--- config.mk ---
export PLATFORM = ihp-sg13g2
export DESIGN_NAME = ddr3_app_scheduler
export DESIGN_NICKNAME = d
export VERILOG_FILES = /design/src/rtl/ddr3_sched_pkg.sv /design/src/rtl/ddr3_rd_credit.sv /design/src/rtl/ddr3_app_scheduler.sv
export SDC_FILE = /design/constraint.sdc
export NUM_CORES = 1
export LEC_CHECK = 0
export ABC_CLOCK_PERIOD_IN_PS = 5600
export BUFFER_PORTS_ARGS = -buffer_cell sg13g2_buf_2
export CORE_UTILIZATION = 41
export CTS_BUF_LIST = sg13g2_buf_16
export DETAILED_ROUTE_END_ITERATION = 8
export HOLD_SLACK_MARGIN = 0.03
export PLACE_DENSITY = 0.79
export SYNTH_ARGS = -nofsm -noshare
export SYNTH_HDL_FRONTEND = slang
export SYNTH_SLANG_ARGS = --single-unit
--- constraint.sdc ---
create_clock -name clk -period 5.6 [get_ports clk]
set_clock_uncertainty 0.05 [all_clocks]
set_input_delay 0.84 -clock clk [delete_from_list [all_inputs] [get_ports clk]]
set_output_delay 0.84 -clock clk [all_outputs]
set_load 0.01 [all_outputs]
--- src/rtl/ddr3_sched_pkg.sv ---
// Shared types and constants for the DDR3 app-interface scheduler.
package ddr3_sched_pkg;

    localparam int PTR_W = 21;

    localparam logic [2:0] CMD_WRITE = 3'b000;
    localparam logic [2:0] CMD_READ  = 3'b001;

    typedef enum logic [1:0] {
        ST_IDLE = 2'd0,
        ST_ARB  = 2'd1,
        ST_WR   = 2'd2,
        ST_RD   = 2'd3
    } sched_state_e;

    function automatic logic [31:0] word_addr(input logic [PTR_W-1:0] ptr,
                                              input int unsigned step);
        return 32'(ptr) * step;
    endfunction

endpackage

--- src/rtl/ddr3_rd_credit.sv ---
// Outstanding-read tracker: allows another read only while the destination FIFO
// has room for every read in flight plus one more.
module ddr3_rd_credit #(
    parameter int CNT_W = 10
) (
    input  logic             clk,
    input  logic             sys_rst,
    input  logic             rd_accept_i,
    input  logic             rd_valid_i,
    input  logic [CNT_W-1:0] space_i,
    output logic             credit_ok_o
);

    logic [CNT_W:0] outstanding_q;
    logic [CNT_W:0] outstanding_d;

    // Next outstanding count; accept and return in one cycle cancel out.
    always_comb begin
        outstanding_d = outstanding_q;
        if (rd_accept_i && !rd_valid_i) begin
            outstanding_d = outstanding_q + (CNT_W+1)'(1);
        end else if (!rd_accept_i && rd_valid_i && (outstanding_q != '0)) begin
            outstanding_d = outstanding_q - (CNT_W+1)'(1);
        end else begin
            outstanding_d = outstanding_q;
        end
    end

    // Outstanding-read counter register.
    always_ff @(posedge clk) begin
        if (!sys_rst) begin
            outstanding_q <= '0;
        end else begin
            outstanding_q <= outstanding_d;
        end
    end

    assign credit_ok_o = ({1'b0, space_i} > outstanding_d);

endmodule

--- src/rtl/ddr3_app_scheduler.sv ---
// Round-robin write/read burst scheduler for the MIG DDR3 app interface.
// Optional looped playback is enabled with the DDR3_SCHED_LOOP_EN macro.
module ddr3_app_scheduler
    import ddr3_sched_pkg::*;
#(
    parameter int          ADDR_W    = 29,
    parameter int          DATA_W    = 256,
    parameter int          BURST_LEN = 8,
    parameter int unsigned ADDR_STEP = 8,
    parameter int          MEM_WORDS = 1048576,
    parameter int          CNT_W     = 10
) (
    input  logic              clk,
    input  logic              sys_rst,
    input  logic              init_calib_complete,
    input  logic              clear,
    input  logic              loop_en,
    input  logic [DATA_W-1:0] wr_fifo_dout,
    input  logic [CNT_W-1:0]  wr_fifo_count,
    output logic              wr_fifo_rd_en,
    input  logic [CNT_W-1:0]  rd_fifo_space,
    output logic [ADDR_W-1:0] app_addr,
    output logic [2:0]        app_cmd,
    output logic              app_en,
    input  logic              app_rdy,
    output logic [DATA_W-1:0] app_wdf_data,
    output logic              app_wdf_wren,
    output logic              app_wdf_end,
    input  logic              app_wdf_rdy,
    input  logic              app_rd_data_valid,
    output logic [PTR_W-1:0]  wr_level,
    output logic [PTR_W-1:0]  rd_ptr,
    output logic              busy
);

    localparam int BEAT_W = $clog2(BURST_LEN + 1);

    sched_state_e      state_q, state_d;
    logic [PTR_W-1:0]  wr_level_q, wr_level_d;
    logic [PTR_W-1:0]  rd_ptr_q, rd_ptr_d;
    logic [BEAT_W-1:0] beat_q, beat_d;
    logic              last_rd_q, last_rd_d;
    logic              clear_pend_q, clear_pend_d;
    logic              app_en_q, app_en_d;
    logic              wren_q, wren_d;
    logic              pop_q, pop_d;
    logic              busy_q, busy_d;
    logic [2:0]        app_cmd_q, app_cmd_d;
    logic [ADDR_W-1:0] app_addr_q, app_addr_d;

    logic              rd_accept_s, credit_ok_s, loop_wrap_s;
    logic              wr_elig_s, rd_elig_s, cmd_left_s, data_left_s;
    logic [PTR_W-1:0]  rd_ptr_arb_s;

    assign rd_accept_s = (state_q == ST_RD) && app_en_q && app_rdy;

    ddr3_rd_credit #(.CNT_W(CNT_W)) u_credit (
        .clk         (clk),
        .sys_rst     (sys_rst),
        .rd_accept_i (rd_accept_s),
        .rd_valid_i  (app_rd_data_valid),
        .space_i     (rd_fifo_space),
        .credit_ok_o (credit_ok_s)
    );

`ifdef DDR3_SCHED_LOOP_EN
    assign loop_wrap_s = loop_en && (rd_ptr_q == wr_level_q) && (wr_level_q != '0);
`else
    // loop_en has no effect in this build.
    assign loop_wrap_s = loop_en & 1'b0;
`endif

    // The FIFO count still includes a word whose pop is in flight this cycle.
    assign wr_elig_s    = (wr_fifo_count > {{(CNT_W-1){1'b0}}, pop_q})
                       && (wr_level_q < PTR_W'(MEM_WORDS));
    assign rd_ptr_arb_s = loop_wrap_s ? '0 : rd_ptr_q;
    assign rd_elig_s    = (rd_ptr_arb_s < wr_level_q) && credit_ok_s;
    assign cmd_left_s   = app_en_q && !app_rdy;
    assign data_left_s  = wren_q && !app_wdf_rdy;

    // Arbitration, beat sequencing and next values of every registered output.
    always_comb begin
        state_d      = state_q;
        wr_level_d   = wr_level_q;
        rd_ptr_d     = rd_ptr_q;
        beat_d       = beat_q;
        last_rd_d    = last_rd_q;
        clear_pend_d = clear_pend_q | clear;
        app_en_d     = app_en_q;
        wren_d       = wren_q;
        pop_d        = 1'b0;
        app_cmd_d    = app_cmd_q;
        app_addr_d   = app_addr_q;
        case (state_q)
            ST_IDLE: begin
                app_en_d = 1'b0;
                wren_d   = 1'b0;
                if (init_calib_complete) begin
                    state_d = ST_ARB;
                end else begin
                    state_d = ST_IDLE;
                end
            end
            ST_ARB: begin
                if (!init_calib_complete) begin
                    state_d = ST_IDLE;
                end else if (clear_pend_q) begin
                    wr_level_d   = '0;
                    rd_ptr_d     = '0;
                    clear_pend_d = clear;
                end else begin
                    rd_ptr_d = rd_ptr_arb_s;
                    if (wr_elig_s && (!rd_elig_s || last_rd_q)) begin
                        state_d    = ST_WR;
                        last_rd_d  = 1'b0;
                        beat_d     = '0;
                        app_en_d   = 1'b1;
                        wren_d     = 1'b1;
                        app_cmd_d  = CMD_WRITE;
                        app_addr_d = ADDR_W'(word_addr(wr_level_q, ADDR_STEP));
                    end else if (rd_elig_s) begin
                        state_d    = ST_RD;
                        last_rd_d  = 1'b1;
                        beat_d     = '0;
                        app_en_d   = 1'b1;
                        app_cmd_d  = CMD_READ;
                        app_addr_d = ADDR_W'(word_addr(rd_ptr_arb_s, ADDR_STEP));
                    end else begin
                        state_d = ST_ARB;
                    end
                end
            end
            ST_WR: begin
                if (pop_q) begin
                    // FIFO head advances during this cycle; the next beat starts after it.
                    if (init_calib_complete && (beat_q < BEAT_W'(BURST_LEN)) && wr_elig_s) begin
                        app_en_d   = 1'b1;
                        wren_d     = 1'b1;
                        app_addr_d = ADDR_W'(word_addr(wr_level_q, ADDR_STEP));
                    end else if (init_calib_complete) begin
                        state_d = ST_ARB;
                    end else begin
                        state_d = ST_IDLE;
                    end
                end else begin
                    app_en_d = cmd_left_s;
                    wren_d   = data_left_s;
                    if (!cmd_left_s && !data_left_s) begin
                        pop_d      = 1'b1;
                        wr_level_d = wr_level_q + PTR_W'(1);
                        beat_d     = beat_q + BEAT_W'(1);
                    end else begin
                        pop_d = 1'b0;
                    end
                end
            end
            ST_RD: begin
                if (rd_accept_s) begin
                    rd_ptr_d = rd_ptr_q + PTR_W'(1);
                    beat_d   = beat_q + BEAT_W'(1);
                    if (init_calib_complete && (beat_d < BEAT_W'(BURST_LEN))
                        && (rd_ptr_d < wr_level_q) && credit_ok_s) begin
                        app_en_d   = 1'b1;
                        app_addr_d = ADDR_W'(word_addr(rd_ptr_d, ADDR_STEP));
                    end else begin
                        app_en_d = 1'b0;
                        state_d  = init_calib_complete ? ST_ARB : ST_IDLE;
                    end
                end else if (!app_en_q) begin
                    state_d = ST_ARB;
                end else begin
                    app_en_d = 1'b1;
                end
            end
            default: begin
                state_d  = ST_IDLE;
                app_en_d = 1'b0;
                wren_d   = 1'b0;
            end
        endcase
        busy_d = (state_d == ST_WR) || (state_d == ST_RD);
    end

    // State, pointer and output registers.
    always_ff @(posedge clk) begin
        if (!sys_rst) begin
            state_q      <= ST_IDLE;
            wr_level_q   <= '0;
            rd_ptr_q     <= '0;
            beat_q       <= '0;
            last_rd_q    <= 1'b1;
            clear_pend_q <= 1'b0;
            app_en_q     <= 1'b0;
            wren_q       <= 1'b0;
            pop_q        <= 1'b0;
            busy_q       <= 1'b0;
            app_cmd_q    <= CMD_WRITE;
            app_addr_q   <= '0;
        end else begin
            state_q      <= state_d;
            wr_level_q   <= wr_level_d;
            rd_ptr_q     <= rd_ptr_d;
            beat_q       <= beat_d;
            last_rd_q    <= last_rd_d;
            clear_pend_q <= clear_pend_d;
            app_en_q     <= app_en_d;
            wren_q       <= wren_d;
            pop_q        <= pop_d;
            busy_q       <= busy_d;
            app_cmd_q    <= app_cmd_d;
            app_addr_q   <= app_addr_d;
        end
    end

    // The FWFT head is held until popped, so it is stable for the whole data phase.
    assign app_wdf_data  = wr_fifo_dout & {DATA_W{wren_q}};
    assign app_wdf_wren  = wren_q;
    assign app_wdf_end   = wren_q;
    assign app_en        = app_en_q;
    assign app_cmd       = app_cmd_q;
    assign app_addr      = app_addr_q;
    assign wr_fifo_rd_en = pop_q;
    assign wr_level      = wr_level_q;
    assign rd_ptr        = rd_ptr_q;
    assign busy          = busy_q;

endmodule

==> results.yml, run 1 <==
die:
  die_area_mm2: 0.05590
  die_x_um: 236.4
  fp-row-count: 52
  core_area_mm2: 0.03953
  ios: 619
  die_h_um: 236.4
  start_util_pct: 42.08
  n_tap_cell: 0
yosys:
  synth_top_flop_cell: "dfrbpq_1"
  synth_warnings: 1
  ys_types: 35
  syn_area_mm2: 0.01663
  ys_seq_area_share_pct: 25.33
  synth_seq_cells: 86
  synth_cells: 1407
  syn-mean-instance-area_um2: 11.82
sta:
  fin_crit_ns: 4.003
  worst_pin_slew_ns: 0.5520
  worst_slack_ns: 1.597
  period_share_pct: 71.49
  rsz0062_at_grt: "false"
  fmax_mhz: 249.8
  slew_viol_final: 0
  tns_ns: 0
  setup-violations-final: 0
  maxSlewHeadroom_pct: 77.98
  final_hold_viol_count: 0
  drv_fanout: 1
critical_path:
  path_class: "input pin to flop"
  cp-end-kind: "flop"
  slowest_delay_ns: 0.45
  crit_chain: "buf_2, nand4_1, buf_1, nor4_2, a221oi_1, a221oi_1, or2_1, nand3_1, a21o_1, nor3_1, nor3_2, a221oi_1, buf_1, buf_1, buf_1, and2_1, a21oi_1"
  cp_common_cell: "buf_1"
  cp_max_fo: 8
  critPathTopFamily: "simple AND/OR/NAND/NOR gates"
  arrival_ns: 4.06
  crit_path_start_kind: "input pin"
  slowest_stage: "a221oi_1"
  crit_buf_inv: 5
  required_ns: 5.65
power:
  combPwrFrac_pct: 22.5
  p_seq_share_pct: 44.7
  power.switching_mw: 0.4887
  vdd_drop_max_mv: 4.042
  power_per_cell_area_mw_per_mm2: 85.00
  sw_frac_of_total_pct: 24.69
  p_int_mw: 1.490
  p_leak_nw: 1137
  pwr-share-clk_pct: 32.8
final_layout:
  fin_area_mm2: 0.02329
  area_growth_pct: 40.00
  drive_gt1_share_pct: 30.38
  layout.nets: 2389
  diodes: 0
  utilization_pct: 58.91
status:
  failed_checks: "fanout limit"
  status: "finished, violations left"
routing:
  metal3_length_um: 39390
  firstDrtPassIters: 7
  drt-initial-drc-count: 1437
  drc: 0
  drt-metal2-wl_um: 37650
  drtAntennaViolNets: 0
  dr_wl_metal4_um: 8007
  avgViaCountPerCell: 6.472
  wl_per_cell_um: 41.44
  vias: 13680
  drt-total-wl_um: 87570
clock_network:
  cts_setup_buffers: 0
  ctsRootBufferMaster: "buf_16"
  cts_tree: "done"
  path_clk_slew_ns: 0.03
  cts_max_level: 4
  cts-hold-fix-buffers: 0
  cts.sinks: 86
  cts_inserted_buffers: 17
  clk_latency_ns: 0.23
  cts_resized: 0
  clockBufferDepth: 2
place:
  pre_cts_slack_ns: 1.464
  place_area_mm2: 0.02246
  gp_congestion: 0.7587
  port_buffers: 607
  place_hpwl_um: 78000
global_route:
  grt_overflow: 0
  grt_antenna_before_repair: 0
  grt_pass1_wl_um: 114300
  grt_max_degree: 17
  first_global_vias: 12470
  grt_usage_pct: 19.49
flow_run:
  cap_violations: 0
hold_path:
  min_path_type: "flop to flop"
-- layout by cell type, fill, tap and decap left out, types with 11 or more instances in the layout --
cell type,count
buf_2,607
and2_1,293
buf_1,138
nor2_1,129
o21ai_1,113
a21oi_1,91
dfrbpq_1,86
tiehi,86
inv_1,62
nand3_1,62
nand2_1,60
nor3_1,51
a22oi_1,42
nand2b_1,36
a221oi_1,32
nand4_1,26
xnor2_1,22
nor2b_1,19
mux2_1,17
buf_16,17
nor4_1,14
a21o_1,14
or2_1,13
and4_1,12
and3_1,11
-- kinds of logic after synthesis --
logic type / after synthesis / share of synthesized area [%]
muxes: 17 / 1.854
AOI/OAI and AO/OA: 294 / 17.90
other: 2 / 0.08727
and+or+nand+nor: 764 / 42.14
buffers and inverters: 212 / 9.894
xor gates and xnor gates: 32 / 2.793
DFF: 86 / 25.33
-- metrics by stage --
step                hold WS (ns)  cells  power (mW)
finish                    0.2584   2113       1.979
global route              0.2681   2113       2.042
CTS                       0.2585   2113       1.967
detailed placement        0.2500   2086       1.316
global placement          0.2418   2086       1.305
floorplan                 0.2462   1501       1.145
-- worst reg2reg max path, stage delays in order, from the launching register on --
cell and delay (ns):
dfrbpq_1 0.25, nand4_1 0.51, nor3_2 0.26, nand4_1 0.51, nor3_2 0.34, nor2_1 0.09
o21ai_1 0.16, nand3_1 0.14, nor3_1 0.14, nor3_2 0.06, a221oi_1 0.45, buf_1 0.25
buf_1 0.16, buf_1 0.18, and2_1 0.12, a21oi_1 0.06
-- final timing paths --
kind | from | end | slack, ns | depth (start not counted)
max reg2reg | rd_ptr[3] | app_addr[15] | 1.76 | 15
min | app_addr[4] | app_addr[4] | 0.26 | 2
max | app_rdy | app_addr[15] | 1.60 | 17
min reg2reg | app_addr[4] | app_addr[4] | 0.26 | 2
-- sequential cells by signal, summed over array words and instances, names as in the netlist --
register                flops
app_wdf_end                 1
wr_level                   21
rd_ptr                     21
state_q                     2
beat_q                      4
app_addr                   21
u_credit.outstanding_q     11
wr_fifo_rd_en               1
last_rd_q                   1
app_en                      1
app_cmd                     1
clear_pend_q                1
-- layer usage --
metal / up-vias / part of all wire [%] / GRT usage, %
Metal5: - / 2.9 / 1.572
Metal4: 124 / 9.1 / 1.597
Metal3: 1014 / 45 / 31.08
Metal2: 6392 / 43 / 45.01
Metal1: 6145 / - / -
-- final cells by class --
type,instances,area [µm²]
Tie cell,96,696.7
Clock buffer,17,771.1
Timing Repair Buffer,745,6508
Inverter,52,283.0
Sequential cell,86,4213
Clock inverter,10,54.43
Fill cell,2338,16240
Multi-Input combinational cell,1107,10760
-- synthesized netlist by cell type, types with 14 or more instances --
cell        n  area share (%)
xnor2_1    22             1.9
a221oi_1   32             2.8
nand3_1    62             3.4
nor4_1     14            0.92
o21ai_1   113             6.2
nor3_1     51             2.8
a21o_1     14             1.1
a21oi_1    91             5.0
buf_1     134             5.8
nor2b_1    19             1.0
nand4_1    26             1.7
and2_1    293              16
nor2_1    129             5.6
nand2b_1   36             2.0
nand2_1    60             2.6
inv_1      52             1.7
mux2_1     17             1.9
a22oi_1    42             2.7
dfrbpq_1   86              25
-- power groups by stage --
stage	Sequential (mW)	Combinational (mW)	Clock, mW
2_1_floorplan	0.882	0.263	0
3_3_place_gp	0.889	0.415	0
3_5_place_dp	0.891	0.426	0
4_1_cts	0.884	0.428	0.655
5_1_grt	0.886	0.474	0.682
6_report	0.885	0.446	0.649
(Power assumes the default switching activity.)
==> run 2, diff against run 1 <==
--- a/config.mk
+++ b/config.mk
@@ -5,13 +5,13 @@
 export SDC_FILE = /design/constraint.sdc
 export NUM_CORES = 1
 export LEC_CHECK = 0
-export ABC_CLOCK_PERIOD_IN_PS = 5600
+export ABC_CLOCK_PERIOD_IN_PS = 3200
 export BUFFER_PORTS_ARGS = -buffer_cell sg13g2_buf_2
 export CORE_UTILIZATION = 41
 export CTS_BUF_LIST = sg13g2_buf_16
 export DETAILED_ROUTE_END_ITERATION = 8
 export HOLD_SLACK_MARGIN = 0.03
-export PLACE_DENSITY = 0.79
+export PLACE_DENSITY = 0.81
 export SYNTH_ARGS = -nofsm -noshare
 export SYNTH_HDL_FRONTEND = slang
 export SYNTH_SLANG_ARGS = --single-unit
==> constraint.sdc (replaced) <==
create_clock -name clk -period 3.2 [get_ports clk]
set_clock_uncertainty 0.05 [all_clocks]
set_input_delay 0.48 -clock clk [delete_from_list [all_inputs] [get_ports clk]]
set_output_delay 0.48 -clock clk [all_outputs]
set_load 0.01 [all_outputs]
==> run 2 against run 1 <==
  * The flow still finishes with violations (fanout limit)
  * First-iteration DRC count grew 15%
  * Core utilization is 0.39 points higher
  * Non-clock buffer count is 19 higher
  * Wire length down 3.8%
  * Via count decreased by 0.61%
  * Highest routed layer unchanged
==> results.yml, run 2 (same netlist as run 1, synthesis figures left out) <==
critical_path:
  critPathTopFamily: "simple AND/OR/NAND/NOR gates"
  r2r_end: "app_addr[8]"
  cp_max_fo: 8
  cp-end-kind: "flop"
  rr_worst_depth: 17
  crit_chain: "nand4_1, buf_2, buf_1, nor4_2, a21oi_1, o21ai_1, nand4_1, and3_1, a221oi_1, nor3_1, nor3_2, a221oi_1, buf_2, buf_2, buf_1, o21ai_1, a21oi_1"
  crit_buf_inv: 5
  crit_path_start_kind: "flop"
  arrival_ns: 3.05
  r2r-start: "rd_ptr[2]"
  r2r_slack_ns: 0.19
  slowest_delay_ns: 0.28
  slowest_stage: "nor4_2"
  cp_common_cell: "buf_2"
  required_ns: 3.24
  path_class: "flop to flop"
routing:
  avgViaCountPerCell: 6.372
  drtAntennaViolNets: 0
  drt-initial-drc-count: 1649
  drc: 0
  drt-total-wl_um: 84220
  wl_per_cell_um: 39.48
  vias: 13590
  firstDrtPassIters: 5
power:
  vdd_drop_max_mv: 5.148
  p_leak_nw: 1139
  power_per_cell_area_mw_per_mm2: 147.9
  total_power_mw: 3.467
die:
  core_area_mm2: 0.03953
  die_h_um: 236.4
  start_util_pct: 42.08
  die_area_mm2: 0.05590
  n_tap_cell: 0
  fp-row-count: 52
  die_x_um: 236.4
  ios: 619
status:
  failed_checks: "fanout limit"
  status: "finished, violations left"
clock_network:
  cts_max_level: 4
  clockBufferDepth: 2
  clk_latency_ns: 0.22
  cts_setup_buffers: 0
  ctsRootBufferMaster: "buf_16"
  cts_inserted_buffers: 17
  cts.sinks: 86
  path_clk_slew_ns: 0.03
  cts_tree: "done"
  cts-hold-fix-buffers: 0
  cts_resized: 0
place:
  pre_cts_slack_ns: 0.2114
  gp_congestion: 0.7942
  place_hpwl_um: 74850
  port_buffers: 607
final_layout:
  layout.nets: 2408
  final.fill_count: 2299
  area_growth_pct: 40.92
  drive_gt1_share_pct: 30.39
  mostFrequentLayoutCells: "buf_2 (613), and2_1 (293), buf_1 (151)"
  mostFrequentLayoutCell: "buf_2"
  utilization_pct: 59.30
sta:
  fin_crit_ns: 3.010
  period_share_pct: 94.07
  worst_pin_slew_ns: 0.4661
  fmax_mhz: 332.2
  rsz0062_at_grt: "false"
  worst_slack_ns: 0.1899
  tns_ns: 0
  final_hold_viol_count: 0
  slew_viol_final: 0
  maxSlewHeadroom_pct: 81.41
  drv_fanout: 1
  setup-violations-final: 0
global_route:
  first_global_vias: 12590
  grt_overflow: 0
  grt_antenna_before_repair: 1
  grt_max_degree: 17
  grt_pass1_wl_um: 111900
  grt_usage_pct: 18.84
hold_path:
  min_from: "app_addr[4]"
  min_path_type: "flop to flop"
  hold_path_end: "app_addr[4]"
  hold_depth: 2
flow_run:
  cap_violations: 0
-- run 2: power by group --
| group | switching [mW] | total [mW] | internal (mW) |
|---|---|---|---|
| Sequential | 0.0357 | 1.55 | 1.52 |
| Combinational | 0.443 | 0.761 | 0.318 |
| Clock | 0.379 | 1.15 | 0.775 |
-- run 2: area by class of cell --
class / instances / area, µm² / share of cell area, %
antenna: 1 / 5.443 / 0.02322
clock buffer: 17 / 771.1 / 3.289
clock inverter: 10 / 54.43 / 0.2322
inverter: 52 / 283.0 / 1.207
multi-input combinational: 1107 / 10760 / 45.91
sequential: 86 / 4213 / 17.97
tie: 96 / 696.7 / 2.972
timing repair buffer: 764 / 6657 / 28.40
-- run 2: worst max-delay path by stage --
stage	start	end	cells after the start
detailed placement	app_rdy	app_addr[7]	17
global placement	app_rdy	app_addr[7]	18
finish	rd_ptr[2]	app_addr[8]	17
CTS	rd_ptr[2]	app_addr[8]	17
floorplan	app_rd_data_valid	app_addr[4]	15
global route	rd_ptr[2]	app_addr[8]	17
-- run 2: per-layer routing --
metal   global-route usage [%]  vias to the layer above  routed length [µm]
Metal1                       -                     6183                   -
Metal2                   43.15                     6415               36440
Metal3                   29.54                      926               37480
Metal4                   2.124                       68                7992
Metal5                   1.841                        -                2301
-- run 2: worst min-delay path, delay by kind of cell, from the launching register on --
family | cells | cell delay, ns
AO/OA/AOI/OAI | 1 | 0.05
flip-flops | 1 | 0.18
AND/OR/NAND/NOR | 1 | 0.04
-- run 2: through the flow --
step                      area (µm²)  hold WS (ns)  cells
after global routing           23440        0.2773   2133
after detailed placement       22610        0.2479   2105
after floorplan                17320        0.2462   1501
after CTS                      23440        0.2575   2132
after global placement         22610        0.2428   2105
final                          23440        0.2523   2133
